**config.mk**
```make
export PLATFORM = ihp-sg13g2
export DESIGN_NAME = huffman_sym_fifo
export DESIGN_NICKNAME = d
export VERILOG_FILES = /design/src/rtl/huffman_sym_fifo.sv
export SDC_FILE = /design/constraint.sdc
export NUM_CORES = 1
export LEC_CHECK = 0
export BUFFER_PORTS_ARGS = -buffer_cell sg13g2_buf_4
export CAP_MARGIN = 20
export CORE_AREA = 30 30 233 135
export DETAILED_ROUTE_END_ITERATION = 6
export DIE_AREA = 0 0 263 165
export PLACE_DENSITY = 0.76
export SLEW_MARGIN = 20
export SYNTH_ARGS = -nofsm -noshare
export SYNTH_HDL_FRONTEND = slang
export SYNTH_SLANG_ARGS = --single-unit
```
**constraint.sdc**
```tcl
create_clock -name clk -period 1.42 [get_ports clk]
set_input_delay 0.213 -clock clk [delete_from_list [all_inputs] [get_ports clk]]
set_output_delay 0.213 -clock clk [all_outputs]
set_load 0.005 [all_outputs]
```
**src/rtl/huffman_sym_fifo.sv**
```systemverilog
// Symbol buffer behind the Huffman bit-serial decoder: range-checks symbols, queues them in a show-ahead FIFO.
// Define HUFF_SYM_FIFO_STATS_EN to add the saturating sym_count/drop_count statistics ports.
module huffman_sym_fifo #(
    parameter int DEPTH   = 16,
    parameter int SYM_W   = 5,
    parameter int SYM_MIN = 1,
    parameter int SYM_MAX = 18
) (
    input  logic                     clk,
    input  logic                     rst,
    input  logic [SYM_W-1:0]         sym_in,
    input  logic                     sym_valid_in,
    output logic [SYM_W-1:0]         out_symbol,
    output logic                     out_valid,
    input  logic                     out_ready,
    output logic [$clog2(DEPTH):0]   level,
    output logic                     full,
    output logic                     empty,
    output logic                     overflow,
    output logic                     range_err,
    input  logic                     clr_flags
`ifdef HUFF_SYM_FIFO_STATS_EN
    ,
    output logic [15:0]              sym_count,
    output logic [7:0]               drop_count
`endif
);

    localparam int AW = $clog2(DEPTH);
    localparam int LW = AW + 1;
    localparam logic [LW-1:0]    FULL_LVL = LW'(DEPTH);
    localparam logic [SYM_W-1:0] SYM_LO   = SYM_W'(SYM_MIN);
    localparam logic [SYM_W-1:0] SYM_HI   = SYM_W'(SYM_MAX);

    logic [SYM_W-1:0] mem [DEPTH];
    logic [AW-1:0]    wr_ptr;
    logic [AW-1:0]    rd_ptr;

    logic in_range;
    logic push_req;
    logic range_evt;
    logic pop;
    logic push;
    logic ovf_evt;

    assign full       = (level == FULL_LVL);
    assign empty      = (level == '0);
    assign out_valid  = !empty;
    assign out_symbol = empty ? '0 : mem[rd_ptr];

    // A full FIFO still accepts a push when the head leaves in the same cycle.
    assign in_range  = (sym_in >= SYM_LO) && (sym_in <= SYM_HI);
    assign push_req  = sym_valid_in && in_range;
    assign range_evt = sym_valid_in && !in_range;
    assign pop       = out_valid && out_ready;
    assign push      = push_req && (!full || pop);
    assign ovf_evt   = push_req && full && !pop;

    always_ff @(posedge clk) begin
        if (push) begin
            mem[wr_ptr] <= sym_in;
        end
    end

    always_ff @(posedge clk) begin
        if (rst) begin
            wr_ptr    <= '0;
            rd_ptr    <= '0;
            level     <= '0;
            overflow  <= 1'b0;
            range_err <= 1'b0;
        end else begin
            if (push) begin
                wr_ptr <= wr_ptr + AW'(1);
            end
            if (pop) begin
                rd_ptr <= rd_ptr + AW'(1);
            end
            case ({push, pop})
                2'b10:   level <= level + LW'(1);
                2'b01:   level <= level - LW'(1);
                default: level <= level;
            endcase
            // A new event in the clearing cycle keeps the flag set.
            overflow  <= ovf_evt   || (overflow  && !clr_flags);
            range_err <= range_evt || (range_err && !clr_flags);
        end
    end

`ifdef HUFF_SYM_FIFO_STATS_EN
    always_ff @(posedge clk) begin
        if (rst) begin
            sym_count  <= '0;
            drop_count <= '0;
        end else begin
            if (clr_flags) begin
                sym_count <= push ? 16'd1 : 16'd0;
            end else if (push && sym_count != 16'hFFFF) begin
                sym_count <= sym_count + 16'd1;
            end
            if (clr_flags) begin
                drop_count <= (ovf_evt || range_evt) ? 8'd1 : 8'd0;
            end else if ((ovf_evt || range_evt) && drop_count != 8'hFF) begin
                drop_count <= drop_count + 8'd1;
            end
        end
    end
`endif

endmodule

```
==> results by group, run 1 <==
Yosys
  • Cell taking the most area after synthesis: dfrbpq_1
  • Seq/Total Area, Yosys: 0.5454
  • Netlist Area Pre-Place: 8892 µm²
  • Count of cell types in the netlist: 34
  • Largest cells by area after synthesis: dfrbpq_1, mux2_1, mux4_1
  • Main synth FF type: dfrbpq_1
  • Flops & latches, synth: 99
  • Ys Warns: 1
  • Synth top area share: 0.5454
  • Gate count after technology mapping: 360
  • Syn Area/Cell: 24.70 µm²

Power and ir drop
  • Total power per unit cell area: just under 800 nW/µm²
  • Net Switching: between 1.5 and 2 mW
  • LEAKAGE: a little under 700 nW
  • Design Power: roughly 8.7 mW
  • Combinational fraction of design power: 0.202
  • Worst VDD drop: 19.25 mV
  • Sequential share of power: 0.500
  • Sw frac: 0.2018
  • Clk network pwr share: 0.297
  • Pint: 6.938 mW

Min path
  • Classification of the worst-slack hold path: in2reg

Worst setup path
  • Critical path data required time: 1.21 ns
  • CP Class: reg2out
  • CP startpoint kind: flip-flop
  • CP Buf/Inv Count: 3
  • Slowest cell on crit path: mux4_1
  • Crit path cell chain: buf_4, buf_8, mux4_1, a21oi_1, a221oi_1, buf_4
  • Critical Path Most Common Cell: buf_4
  • Top delay family on crit path: buffers and inverters
  • Crit path largest cell delay: 0.26 ns
  • Critical path peak fanout: 8
  • Endpoint type of the worst setup path: primary output
  • WP data arrival: 1.37 ns

STA
  • Fmax achieved: 631.3 MHz
  • Worst slew pin tran: 0.2492 ns
  • Final hold vios: 0
  • Final Skew: 0.003630 ns
  • Slew Viols, Final: 0
  • Crit share post-route: 1.115
  • Worst relative slew slack: 0.9006
  • Max-fanout violation count: 1
  • Post-layout min period: 1.584 ns
  • RSZ-0062 raised after global routing: true
  • Final worst slack: -0.1640 ns
  • # setup viols final: 5

Clock tree
  • CTS tree: done
  • Root buf cell: buf_8
  • CTS buffer count: 17
  • H-tree lvl count: 4
  • Worst-path clk slew: ~0.030 ns
  • Hold_buf cts: 0
  • Worst-skew pair later-pin latency: approximately 0.30 ns
  • Bufs on Longest Clock Path: 2
  • Clk sinks: between 90 and 100

Final layout
  • N_diodes: 0
  • Area Overhead vs Synth: 23.67%
  • Commonest non-fill, non-tap cell in the layout: tiehi
  • Ratio of cells with drive above 1 in the final layout: 0.1617
  • Final net count: 537
  • Most frequent cells in the layout: tiehi, dfrbpq_1, mux2_1

Placement
  • Dpl hpwl: between 10000 and 15000 µm
  • RePlAce Congestion: approximately 0.49
  • I/O Buffers: 24
  • Setup WS pre-CTS: -0.04416 ns

Route
  • Antenna viol nets, final: 0
  • Routed len/inst: 30.45 µm
  • DRT iter0 DRCs: between 150 and 200
  • Final wirelength: 16380 µm
  • DRC viols: 0
  • DR vias: 3107
  • Via density: 5.775
  • Drt first pass iters: 4

Floorplanning
  • Die span in x: 263 µm
  • Total Die Area: 43400 µm²
  • TAP cells: 0
  • Die H: 165 µm
  • Area of the core: about 21000 µm²
  • Io pins: 25
  • Starting Density: 0.4301
  • Row Count: 27

Global route
  • Largest net degree at the start of global routing: 17
  • GR Overflow Total: 0
  • Global Route Usage Sum: 0.05216
  • First-pass GRT wire length: 25050 µm
  • Vias in the first global route: ~3500
  • Initial antenna violation count: 0

Run status
  • Outcome: finished, violations left
  • Failing checks: fanout limit, setup timing

Run
  • Max-cap violation count: 0
-- final cells by class --
| cell class | count | area [µm²] |
|---|---|---|
| Multi-Input combinational cell | 225 | 3620 |
| Sequential cell | 99 | 4854 |
| Timing Repair Buffer | 80 | 958.0 |
| Inverter | 5 | 27.22 |
| Clock buffer | 17 | 749.3 |
| Clock inverter | 13 | 70.76 |
| Tie cell | 99 | 718.5 |
| Fill cell | 1063 | 9676 |
-- cell usage after synthesis (all sizes together) (3+ instances only) --
library cell and n:
mux4 21, xnor2 3, nand2 7, a21oi 12
inv 5, dfrbpq 99, o21ai 3, nand2b 5
xor2 5, and2 5, a221oi 5, a21o 3
nor2 33, nand3 11, buf 30, nor3 5
nand3b 3, mux2 89, nor2b 5
-- power by group through the flow --
stage	registers, mW	clock network [mW]	logic [mW]
2_1_floorplan	4.33	0	1.12
3_3_place_gp	4.37	0	1.67
3_5_place_dp	4.38	0	1.70
4_1_cts	4.35	2.61	1.72
5_1_grt	4.37	2.71	1.91
6_report	4.35	2.59	1.76
-- worst register-to-register path, delay by kind of cell (launching register included) --
kind / cells / stage delay [ns]
mux: 1 / 0.22
flops: 1 / 0.21
simple gates: 5 / 0.68
buf+inv: 1 / 0.12
-- logic make-up (layout without fill, tap and decap cells) --
kind of cell,Yosys count,in the layout,share of synthesized area
AND/OR/NAND/NOR,82,82,0.09059
AO/OA/AOI/OAI,25,25,0.03019
buffers and inverters,35,115,0.04815
other,1,99,0.0008162
flip-flops,99,99,0.5454
multiplexers,110,110,0.2718
XOR/XNOR,8,8,0.01306
-- flip-flops by register name, summed over array words and instances (netlist names), named ones only --
name and cells:
overflow 1, wr_ptr 4, level 5, mem 80
rd_ptr 4, range_err 1
-- metrics by stage --
step | hold slack [ns] | TNS (ns) | instances | utilization | cell area [µm²]
global route | 0.03944 | -1.070 | 538 | 0.5319 | 11000
floorplan | 0.2896 | 0 | 458 | - | 9604
finish | 0.05989 | -0.5808 | 538 | 0.5319 | 11000
CTS | 0.04513 | -0.6201 | 536 | 0.5289 | 10930
global placement | 0.2973 | -0.1669 | 504 | 0.4860 | 10050
detailed placement | 0.3032 | -0.5780 | 504 | 0.4860 | 10050
-- what timing repair did --
action / in CTS / in global routing
setup buffers: 2 / 2
gates resized for setup: 9 / 7
setup endpoints to repair: 5 / 8
pin swaps: 1 / 3
-- final timing paths --
kind,startpoint,endpoint,slack [ns],cells after the start
hold reg to reg,overflow,overflow,0.31,2
hold / removal,rst,range_err,0.06,2
setup reg to reg,level[3],mem[5][1],0.07,7
setup / recovery,flip-flop,out_symbol[1],-0.16,6
-- layer usage --
metal   routed length [µm]  vias to the layer above  track usage
Metal5                   0                        -            0
Metal4                 202                        0            0
Metal3                8636                       47       0.1002
Metal2                7544                     1416       0.1088
Metal1                   -                     1644            -
(Power assumes the default switching activity.)
==> run 2: changes to the inputs <==
--- a/config.mk
+++ b/config.mk
@@ -11,6 +11,7 @@
 export DETAILED_ROUTE_END_ITERATION = 6
 export DIE_AREA = 0 0 263 165
 export PLACE_DENSITY = 0.76
+export SETUP_SLACK_MARGIN = 0.3
 export SLEW_MARGIN = 20
 export SYNTH_ARGS = -nofsm -noshare
 export SYNTH_HDL_FRONTEND = slang
==> results by group, run 2 (synthesis results as in run 1) <==
Run status
  • Outcome: finished, violations left
  • Failing checks: fanout limit, setup timing

Power and ir drop
  • Worst VDD drop: 8.073 mV
  • Pint: 7.220 mW
  • Sw frac: 0.2069
  • Sequential share of power: 0.477
  • LEAKAGE: ~660 nW
  • Combinational fraction of design power: 0.238
  • Net Switching: 1.883 mW
  • Total power per unit cell area: 782.5 nW/µm²
  • Clk network pwr share: 0.285

Worst setup path
  • Critical path data required time: 1.21 ns
  • Critical path peak fanout: 6
  • Crit Reg-Reg Startpoint: level[2]
  • CP startpoint kind: flip-flop
  • WP data arrival: 1.32 ns
  • Endpoint type of the worst setup path: primary output
  • Flop2flop setup slack: 0.15 ns
  • Worst Reg-to-Reg Cells: 9
  • CP Class: reg2out

Global route
  • Vias in the first global route: 3468
  • First-pass GRT wire length: 25560 µm
  • Largest net degree at the start of global routing: 17
  • Initial antenna violation count: 0
  • Global Route Usage Sum: 0.05334
  • GR Overflow Total: 0

Final layout
  • Most frequent cells in the layout: tiehi, dfrbpq_1, mux2_1
  • Post-layout util: 0.5628
  • Area of the multi-input gates: 3681 µm²
  • Biggest register: mem
  • Ratio of cells with drive above 1 in the final layout: 0.2185
  • Commonest non-fill, non-tap cell in the layout: tiehi
  • Final net count: 571
  • Area Overhead vs Synth: 30.85%
  • Fillers: 1024
  • Top flop regs: mem x80, level x5
  • N_diodes: 0
  • Max reg flops: 80
  • Sequential cell area: 4861 µm²

Placement
  • Dpl hpwl: 12900 µm
  • I/O Buffers: 24
  • RePlAce Congestion: 0.4859
  • Setup WS pre-CTS: -0.1075 ns

Min path
  • Hold Path Depth: 2
  • Classification of the worst-slack hold path: in2reg
  • Hold_sp: rst

Clock tree
  • Clk sinks: 99
  • Worst-skew pair later-pin latency: 0.30 ns
  • Hold_buf cts: 0
  • Root buf cell: buf_8
  • CTS buffer count: 17
  • CTS tree: done
  • Bufs on Longest Clock Path: 2
  • Worst-path clk slew: approximately 0.030 ns
  • H-tree lvl count: 4

STA
  • RSZ-0062 raised after global routing: true
  • Slew Viols, Final: 0
  • Hold Slack: 0.07522 ns
  • Fmax achieved: 651.5 MHz
  • # setup viols final: 5
  • Crit share post-route: 1.081
  • Final Skew: 0.004270 ns
  • Final hold vios: 0
  • Worst slew pin tran: 0.2368 ns
  • TNS Setup: -0.4151 ns
  • Final worst slack: -0.1149 ns
  • Worst relative slew slack: 0.9056
  • Post-layout min period: 1.535 ns
  • Max-fanout violation count: 1

Floorplanning
  • Row Count: 27
  • Total Die Area: 43400 µm²
  • Area of the core: 20670 µm²
  • TAP cells: 0
  • Die span in x: approximately 260 µm
  • Starting Density: 0.4301
  • Io pins: 25
  • Die H: 165 µm

Route
  • DR vias: 3249
  • DRC viols: 0
  • Drt first pass iters: 4
  • Antenna viol nets, final: 0
  • Final wirelength: 17260 µm
  • Via density: 5.680
  • Routed len/inst: 30.18 µm
  • DRT iter0 DRCs: 139

Run
  • Max-cap violation count: 0
run 2: layout make-up:
| cell class | count | share of cell area |
|---|---|---|
| Clock inverter | 13 | 0.006081 |
| Multi-Input combinational cell | 225 | 0.3164 |
| Inverter | 5 | 0.002963 |
| Timing Repair Buffer | 114 | 0.1307 |
| Tie cell | 99 | 0.06175 |
| Sequential cell | 99 | 0.4177 |
| Clock buffer | 17 | 0.06440 |
run 2: per-layer routing:
layer / global-route usage / up-vias / wire length [µm]
Metal2: 0.1166 / 1471 / 8297
Metal5: 0 / - / 0
Metal1: - / 1710 / -
Metal3: 0.09719 / 68 / 8607
Metal4: 0.001533 / 0 / 356
run 2: stage by stage:
stage / power (mW) / cell area [µm²] / std cells
after floorplan: 5.492 / 9705 / 458
after global placement: 6.101 / 10150 / 510
after detailed placement: 6.139 / 10150 / 510
after CTS: 9.022 / 11450 / 563
after global routing: 9.418 / 11640 / 572
final: 9.104 / 11640 / 572
run 2: power by group through the flow:
stage                     combinational, mW  clock (mW)  sequential (mW)
after CTS                              2.05        2.63             4.34
after global placement                 1.74           0             4.36
after floorplan                        1.16           0             4.33
after global routing                   2.32        2.73             4.37
final                                  2.17        2.59             4.34
after detailed placement               1.77           0             4.37
run 2: repair_timing:
item | CTS | global route
setup endpoints to repair | 101 | 106
gates resized for setup | 32 | 17
pin swaps | 21 | 8
setup buffers | 23 | 9
run 2: path summary, 6_finish.rpt:
| path | endpoint |
|---|---|
| worst max-delay path | out_symbol[0] |
| worst max register to register | mem[3][4] |
| worst min-delay path | level[2] |
| worst min register to register | overflow |
run 2: worst max-delay path: stages, from the launching register on:
cell and delay, ns:
dfrbpq_1 0.18, buf_8 0.09, buf_4 0.08, mux4_1 0.21, nor2b_1 0.11, a21oi_1 0.05
a221oi_1 0.16, buf_4 0.14
